## src/rtl/cpu_ld_pkg.sv

```systemverilog
// Shared load/store path types: FSM state encoding, size selectors and datapath widths.
package cpu_ld_pkg;

    typedef enum logic [2:0] {
        IDLE  = 3'd0,
        REQ   = 3'd1,
        WAIT  = 3'd2,
        DONE  = 3'd3,
        DRAIN = 3'd4
    } ld_state_t;

    localparam logic [1:0] SEL_W = 2'd0;
    localparam logic [1:0] SEL_H = 2'd1;
    localparam logic [1:0] SEL_B = 2'd2;

    localparam int unsigned DATA_W   = 32;
    localparam int unsigned RD_W     = 5;
    localparam int unsigned OFF_W    = 2;
    localparam int unsigned SEL_BITS = 2;

endpackage

```

## src/rtl/load_align.sv

```systemverilog
// Picks the addressed byte/halfword out of a raw memory word and zero/sign-extends it.
module load_align
    import cpu_ld_pkg::*;
(
    input  logic [SEL_BITS-1:0] sel_i,
    input  logic                unsigned_i,
    input  logic [OFF_W-1:0]    off_i,
    input  logic [DATA_W-1:0]   raw_i,
    output logic [DATA_W-1:0]   data_o
);

    logic [7:0]  byte_v;
    logic [15:0] half_v;

    always_comb begin
        byte_v = 8'(raw_i >> {off_i, 3'b000});
        // Halfword offset ignores the low address bit.
        half_v = 16'(raw_i >> {off_i[1], 4'b0000});
        data_o = raw_i;
        case (sel_i)
            SEL_H:   data_o = unsigned_i ? {16'h0000, half_v} : {{16{half_v[15]}}, half_v};
            SEL_B:   data_o = unsigned_i ? {24'h000000, byte_v} : {{24{byte_v[7]}}, byte_v};
            default: data_o = raw_i;
        endcase
    end

endmodule

```

## src/rtl/load_unit.sv

```systemverilog
// MEM-stage load unit: issues the data-memory read, stalls the pipe while it is in
// flight, and registers the aligned/extended result for the MEM/WB register.
module load_unit
    import cpu_ld_pkg::*;
#(
    parameter int unsigned MAX_WAIT = 255
) (
    input  logic                clk,
    input  logic                rst_n,
    input  logic                MEM_ld_req_in,
    input  logic [SEL_BITS-1:0] MEM_selLWHB,
    input  logic                MEM_ld_unsigned,
    input  logic [OFF_W-1:0]    MEM_ReadAddr_in,
    input  logic [RD_W-1:0]     MEM_rd_in,
    input  logic                MEM_flush_in,
    output logic                DM_req_out,
    input  logic                DM_ready_in,
    input  logic                DM_rvalid_in,
    input  logic [DATA_W-1:0]   DM_RD_in,
    output logic                MEM_ld_stall_out,
    output logic                WB_ld_valid_out,
    output logic [DATA_W-1:0]   WB_ld_data_out,
    output logic [RD_W-1:0]     WB_rd_out,
    output logic                WB_ld_err_out
);

    localparam int unsigned CNT_W = $clog2(MAX_WAIT + 1);
    localparam logic [CNT_W-1:0] CNT_MAX = CNT_W'(MAX_WAIT);

    ld_state_t           state_q, state_d;
    logic [CNT_W-1:0]    cnt_q, cnt_d;
    logic [SEL_BITS-1:0] sel_q, sel_d;
    logic                uns_q, uns_d;
    logic [OFF_W-1:0]    off_q, off_d;
    logic [RD_W-1:0]     rd_q, rd_d;
    logic                wb_valid_q, wb_valid_d;
    logic                wb_err_q, wb_err_d;
    logic [DATA_W-1:0]   wb_data_q, wb_data_d;
    logic [RD_W-1:0]     wb_rd_q, wb_rd_d;

    logic                accept_c;
    logic                timeout_c;
    logic [DATA_W-1:0]   aligned_c;

    load_align u_align (
        .sel_i      (sel_q),
        .unsigned_i (uns_q),
        .off_i      (off_q),
        .raw_i      (DM_RD_in),
        .data_o     (aligned_c)
    );

    assign accept_c  = (state_q == IDLE) && MEM_ld_req_in && !MEM_flush_in;
    assign timeout_c = (cnt_q == CNT_MAX);

    // Request and stall are combinational so a load can issue in its first MEM cycle.
    always_comb begin
        DM_req_out       = accept_c || (state_q == REQ);
        MEM_ld_stall_out = accept_c || (state_q == REQ) || (state_q == WAIT)
                           || (state_q == DRAIN);
    end

    always_comb begin
        state_d    = state_q;
        cnt_d      = cnt_q;
        sel_d      = sel_q;
        uns_d      = uns_q;
        off_d      = off_q;
        rd_d       = rd_q;
        wb_valid_d = 1'b0;
        wb_err_d   = 1'b0;
        wb_data_d  = wb_data_q;
        wb_rd_d    = wb_rd_q;

        case (state_q)
            IDLE: begin
                if (accept_c) begin
                    sel_d   = MEM_selLWHB;
                    uns_d   = MEM_ld_unsigned;
                    off_d   = MEM_ReadAddr_in;
                    rd_d    = MEM_rd_in;
                    cnt_d   = '0;
                    state_d = DM_ready_in ? WAIT : REQ;
                end
            end
            REQ: begin
                // A flush in the accept cycle still leaves a read outstanding, so drain it.
                if (DM_ready_in) begin
                    cnt_d   = '0;
                    state_d = MEM_flush_in ? DRAIN : WAIT;
                end else if (MEM_flush_in) begin
                    state_d = IDLE;
                end
            end
            WAIT: begin
                cnt_d = timeout_c ? cnt_q : cnt_q + CNT_W'(1);
                if (DM_rvalid_in) begin
                    wb_valid_d = 1'b1;
                    wb_data_d  = aligned_c;
                    wb_rd_d    = rd_q;
                    state_d    = DONE;
                end else if (MEM_flush_in) begin
                    state_d = DRAIN;
                end else if (timeout_c) begin
                    wb_valid_d = 1'b1;
                    wb_err_d   = 1'b1;
                    wb_data_d  = '0;
                    wb_rd_d    = rd_q;
                    state_d    = DONE;
                end
            end
            DONE: begin
                state_d = IDLE;
            end
            DRAIN: begin
                cnt_d = timeout_c ? cnt_q : cnt_q + CNT_W'(1);
                if (DM_rvalid_in || timeout_c) begin
                    state_d = IDLE;
                end
            end
            default: begin
                state_d = IDLE;
            end
        endcase
    end

    always_ff @(posedge clk or negedge rst_n) begin
        if (!rst_n) begin
            state_q    <= IDLE;
            cnt_q      <= '0;
            sel_q      <= '0;
            uns_q      <= 1'b0;
            off_q      <= '0;
            rd_q       <= '0;
            wb_valid_q <= 1'b0;
            wb_err_q   <= 1'b0;
            wb_data_q  <= '0;
            wb_rd_q    <= '0;
        end else begin
            state_q    <= state_d;
            cnt_q      <= cnt_d;
            sel_q      <= sel_d;
            uns_q      <= uns_d;
            off_q      <= off_d;
            rd_q       <= rd_d;
            wb_valid_q <= wb_valid_d;
            wb_err_q   <= wb_err_d;
            wb_data_q  <= wb_data_d;
            wb_rd_q    <= wb_rd_d;
        end
    end

    assign WB_ld_valid_out = wb_valid_q;
    assign WB_ld_err_out   = wb_err_q;
    assign WB_ld_data_out  = wb_data_q;
    assign WB_rd_out       = wb_rd_q;

endmodule
```

## config.mk

```make
export PLATFORM = asap7
export DESIGN_NAME = load_unit
export DESIGN_NICKNAME = d
export VERILOG_FILES = /design/src/rtl/cpu_ld_pkg.sv /design/src/rtl/load_align.sv /design/src/rtl/load_unit.sv
export SDC_FILE = /design/constraint.sdc
export NUM_CORES = 1
export LEC_CHECK = 0
export ABC_CLOCK_PERIOD_IN_PS = 230
export BUFFER_PORTS_ARGS = -buffer_cell BUFx2_ASAP7_75t_R
export CAP_MARGIN = 20
export CORE_MARGIN = 2
export CORE_UTILIZATION = 41
export CORNER = BC
export CTS_BUF_LIST = BUFx16f_ASAP7_75t_R
export CTS_CLUSTER_DIAMETER = 10
export DETAILED_ROUTE_END_ITERATION = 8
export GPL_ROUTABILITY_DRIVEN = 0
export PLACE_DENSITY_LB_ADDON = 0.12
export SLEW_MARGIN = 15
export SYNTH_ARGS = -nofsm -noshare
export SYNTH_HDL_FRONTEND = slang
export SYNTH_SLANG_ARGS = --single-unit
export TNS_END_PERCENT = 5
```

## constraint.sdc

```tcl
# times in ps, capacitances in fF
create_clock -name clk -period 230 [get_ports clk]
set_input_delay 34.5 -clock clk [delete_from_list [all_inputs] [get_ports clk]]
set_output_delay 34.5 -clock clk [all_outputs]
set_load 10 [all_outputs]
```

==> impl.org <==
** Clock network
- Clock latency on the worst-skew pair, taken at its later pin, is 37 ps.
- Hold-fix buffers, CTS :: 0
- CTS placed an instance of BUFx16f_ASAP7_75t_R at the clock tree root.
- The clock net in this run drives a total of 60 sinks.
- The clock tree synthesis step divided the H-tree into 3 levels.
- TritonCTS built the clock tree.
- Number of buffers created by CTS :: 9
- Clock-pin slew was measured on the worst setup and hold paths at 8 ps.
- The clock passes through at most 2 buffers.

** Logic synthesis
- Of the synthesized area, sequential elements account for 0.4232.
- Area of the mapped netlist :: about 54 um2
- Ranking of synthesized cells by area :: DFFASRHQNx1_ASAP7_75t_R 42%, AO21x1_ASAP7_75t_R 9.4%, AO221x1_ASAP7_75t_R 6.0%
- Average size of a mapped cell :: 0.1371 um2
- The share of synthesized area in the top cell type comes to 0.4232.
- Among all flip-flop cells after synthesis, the most frequent one is DFFASRHQNx1_ASAP7_75t_R.
- Area leader, netlist :: DFFASRHQNx1_ASAP7_75t_R
- After synthesis, the share of flip-flops with an asynchronous set or reset is 1.000.
- In the post-synthesis netlist, the cell with the most instances is DFFASRHQNx1_ASAP7_75t_R.
- By count the netlist is led by 60 x DFFASRHQNx1_ASAP7_75t_R, 58 x AO21x1_ASAP7_75t_R, 55 x INVx1_ASAP7_75t_R.
- Cell variety after synth :: 34
- Synth Instances :: 392
- Synth Register Bits :: 60
- For this run, the number of Yosys warnings is 1.

** Critical path
- By instance count, the cell type seen most on the critical path is BUFx3_ASAP7_75t_R.
- The number of buffers and inverters on the critical path is 3.
- Start of the worst register-to-register path :: off_q[1]
- Critical path required time :: 196 ps
- Cell with the largest stage delay on the worst path :: DFFASRHQNx1_ASAP7_75t_R
- Kind of critical path :: flip-flop to output pin
- Cells along the critical path :: BUFx3 -> AND4x1 -> AO21x2 -> NOR2x1 -> INVx2 -> BUFx3
- The number of cells on the worst reg-to-reg path is 6.
- Reg-to-reg critical path endpoint :: WB_ld_data_out[10]
- Broken down by cell family, the worst path's largest delay share belongs to buffers and inverters.
- Highest net fanout along the worst path :: 10
- Worst Setup End Kind :: output pin
- Register-to-register path setup slack :: about 11 ps
- Tracing the worst setup path back leads to its startpoint at state_q[0].
- Delay of the slowest critical-path stage :: between 40 and 50 ps
- Arr. time, crit path :: about 190 ps
- Crit start category :: flip-flop

** Layout
- Layout cell share with drive strength beyond 1 :: 0.3678
- The area growth from synthesis to layout is 27.62%.
- After the last flow step, the layout net total stands at between 500 and 600.
- The number of antenna diodes in the final layout is 0.

** GRT
- Across every metal layer, demand over resource in global routing totals 0.06681.
- Total congestion overflow after global routing :: 0
- Vias in the first global route :: 3994
- Entering global routing, the biggest net connects 45 pins.
- Global-route wire length before repair :: between 2 and 2.5 mm

** Timing
- Summed over all failing endpoints, the final setup total negative slack is 0 ps.
- Final worst slack :: 9.049 ps
- Top achievable clock speed :: 4.526 GHz
- For the pin with the worst max-slew slack, the measured transition is about 110 ps.
- Maximum clock skew at final layout :: between 3 and 4 ps
- Final critical path time including I/O delays and setup :: 221.0 ps
- The number of failing hold endpoints at the final stage is 0.
- Setup violations remaining at the end of the flow were counted as 0.
- RSZ-0062 raised after global routing :: no
- Final hold slack :: 3.243 ps
- The worst pin sits at a relative slew slack of 0.6689.
- In the finished design, the share of the clock period the worst path needs comes to 0.9607.
- Slew Viols, Final :: 0

** Detailed routing
- The count of nets left with antenna violations once routing finished came out at 0.
- Using the TritonRoute via totals, the vias-per-cell ratio works out to between 7 and 8.
- Routed wire length :: 1.342 mm
- Detailed routing placed a total of 656 um of wire on M3.
- Routed wire length per instance :: around 2.1 um
- Number of vias in the routed layout :: 4467
- Count of unresolved DRC violations after routing :: 0
- Number of DRC violations after detailed-routing iteration 0 :: around 190
- Before antenna repair, the detailed router went through 4 iterations.
- Wl on M2 :: ~490 um
- M4 layer wire length in the routed design :: 129 um

** Power and ir drop
- Across the VDD grid, the largest voltage drop is 10.96 mV.
- Total net switching power :: 1.383 mW
- Of the total power, the share spent switching nets is 0.4486.
- The share of total power dissipated in combinational logic is 0.590.
- Clock Power Share :: 0.184
- Leakage power summed over all cells :: about 33 nW
- For this design the ratio of total power to cell area is roughly 45000 nW/um2.
- Cell Int Power :: 1.700 mW
- Share of total power in sequential cells :: 0.226

** Run status
- The flow ran to the end, and the final reports show no timing, DRC or antenna violations.

** Floorplanning
- The initial utilization of the core area, before any placement, comes to 0.4261.
- From left edge to right edge, the die measures around 15 um.
- The die is 15.45 um tall.
- After floorplanning, the core was sized to cover about 130 um2.
- Site Rows :: 41
- The floorplan step defined a die boundary enclosing 238.6 um2.
- For this design the top-level I/O count stands at a little under 90.

** Placement
- Buffers on Ports :: 88
- The HPWL after detailed placement is around 1.0 mm.
- Post-place setup slack :: 16.37 ps

** Flow run
- Across the run, the number of max-cap violations was 0.

** Hold path
- The path class of the tightest hold or removal check is input port to asynchronous set/reset pin.
[worst max path at each step]
stage                    endpoint  slack [ps]  cells past startpoint
2_1_floorplan    MEM_ld_stall_out           4                      6
3_3_place_gp    WB_ld_data_out[1]          20                      6
3_5_place_dp   WB_ld_data_out[10]          16                      6
4_1_cts          MEM_ld_stall_out           3                      6
5_1_grt          MEM_ld_stall_out           4                      6
6_report         MEM_ld_stall_out           9                      6
[power groups by stage]
stage	Clock (mW)	Sequential (mW)	Combinational [mW]
after CTS	0.572	0.697	1.82
after detailed placement	0	0.710	1.80
after floorplan	0	0.681	1.53
after global routing	0.589	0.706	1.89
final	0.568	0.696	1.82
after global placement	0	0.707	1.79
[routing by layer]
metal	vias up	share of wire	GRT usage
M1	1668	-	-
M4	68	0.096	0.02602
M3	284	0.49	0.1333
M7	-	0	0
M2	2447	0.37	0.1410
M6	0	0	0
M5	0	0.048	0.02636
[cell families after synthesis]
| family | synth area share |
|---|---|
| AOI/OAI and AO/OA | 0.3332 |
| xor gates and xnor gates | 0.005969 |
| buffers and inverters | 0.08736 |
| DFF | 0.4232 |
| other | 0.0008139 |
| and+or+nand+nor | 0.1495 |
[final cells by class]
cell class	instances	area (um2)
Clock buffer	9	2.887
Clock inverter	7	0.5103
Fill cell	725	57.55
Inverter	56	2.479
Multi-Input combinational cell	247	26.27
Sequential cell	60	22.74
Tap cell	82	2.391
Tie cell	60	2.624
Timing Repair Buffer	113	8.675
[state kept, by name (all words and copies together) (netlist names), 2 cells and up]
signal,flops
cnt_q,8
WB_ld_data_out,32
WB_rd_out,5
off_q,2
rd_q,5
sel_q,2
state_q,3
[what timing repair did]
action,4_1_cts,5_1_grt
setup buffers,3,0
endpoints found under the setup margin,2,1
gates resized for setup,0,1
[layout by cell type (no fill, tap or decap), types with 2 or more instances in the layout]
| cell type | Yosys | final |
|---|---|---|
| AO222x2_ASAP7_75t_R | 10 | 10 |
| BUFx2_ASAP7_75t_R | 25 | 87 |
| OR3x1_ASAP7_75t_R | 11 | 11 |
| AO21x2_ASAP7_75t_R | 2 | 3 |
| INVx3_ASAP7_75t_R | 0 | 4 |
| AND4x1_ASAP7_75t_R | 2 | 2 |
| BUFx16f_ASAP7_75t_R | 0 | 9 |
| AO22x1_ASAP7_75t_R | 10 | 10 |
| BUFx3_ASAP7_75t_R | 0 | 25 |
| INVx1_ASAP7_75t_R | 55 | 54 |
| OA21x2_ASAP7_75t_R | 19 | 19 |
| OAI21x1_ASAP7_75t_R | 6 | 6 |
| AO32x1_ASAP7_75t_R | 18 | 18 |
| AO21x1_ASAP7_75t_R | 58 | 57 |
| AO221x1_ASAP7_75t_R | 22 | 22 |
| INVx2_ASAP7_75t_R | 1 | 4 |
| OR2x2_ASAP7_75t_R | 5 | 5 |
| AND3x1_ASAP7_75t_R | 21 | 21 |
| AOI21x1_ASAP7_75t_R | 3 | 3 |
| AND2x2_ASAP7_75t_R | 27 | 27 |
| NAND2x1_ASAP7_75t_R | 13 | 13 |
| DFFASRHQNx1_ASAP7_75t_R | 60 | 60 |
| AO31x2_ASAP7_75t_R | 2 | 2 |
| TIEHIx1_ASAP7_75t_R | 1 | 60 |
| NOR2x1_ASAP7_75t_R | 8 | 8 |
[through the flow]
stage               instance area [um2]  total power [mW]  utilization  std cells
global placement                  64.91             2.497       0.5146        615
detailed placement                64.91             2.511       0.5146        615
global route                      68.58             3.179       0.5438        634
floorplan                         56.37             2.211            -        451
finish                            68.58             3.083       0.5438        634
CTS                               68.57             3.092       0.5436        634
(Power assumes the default switching activity.)
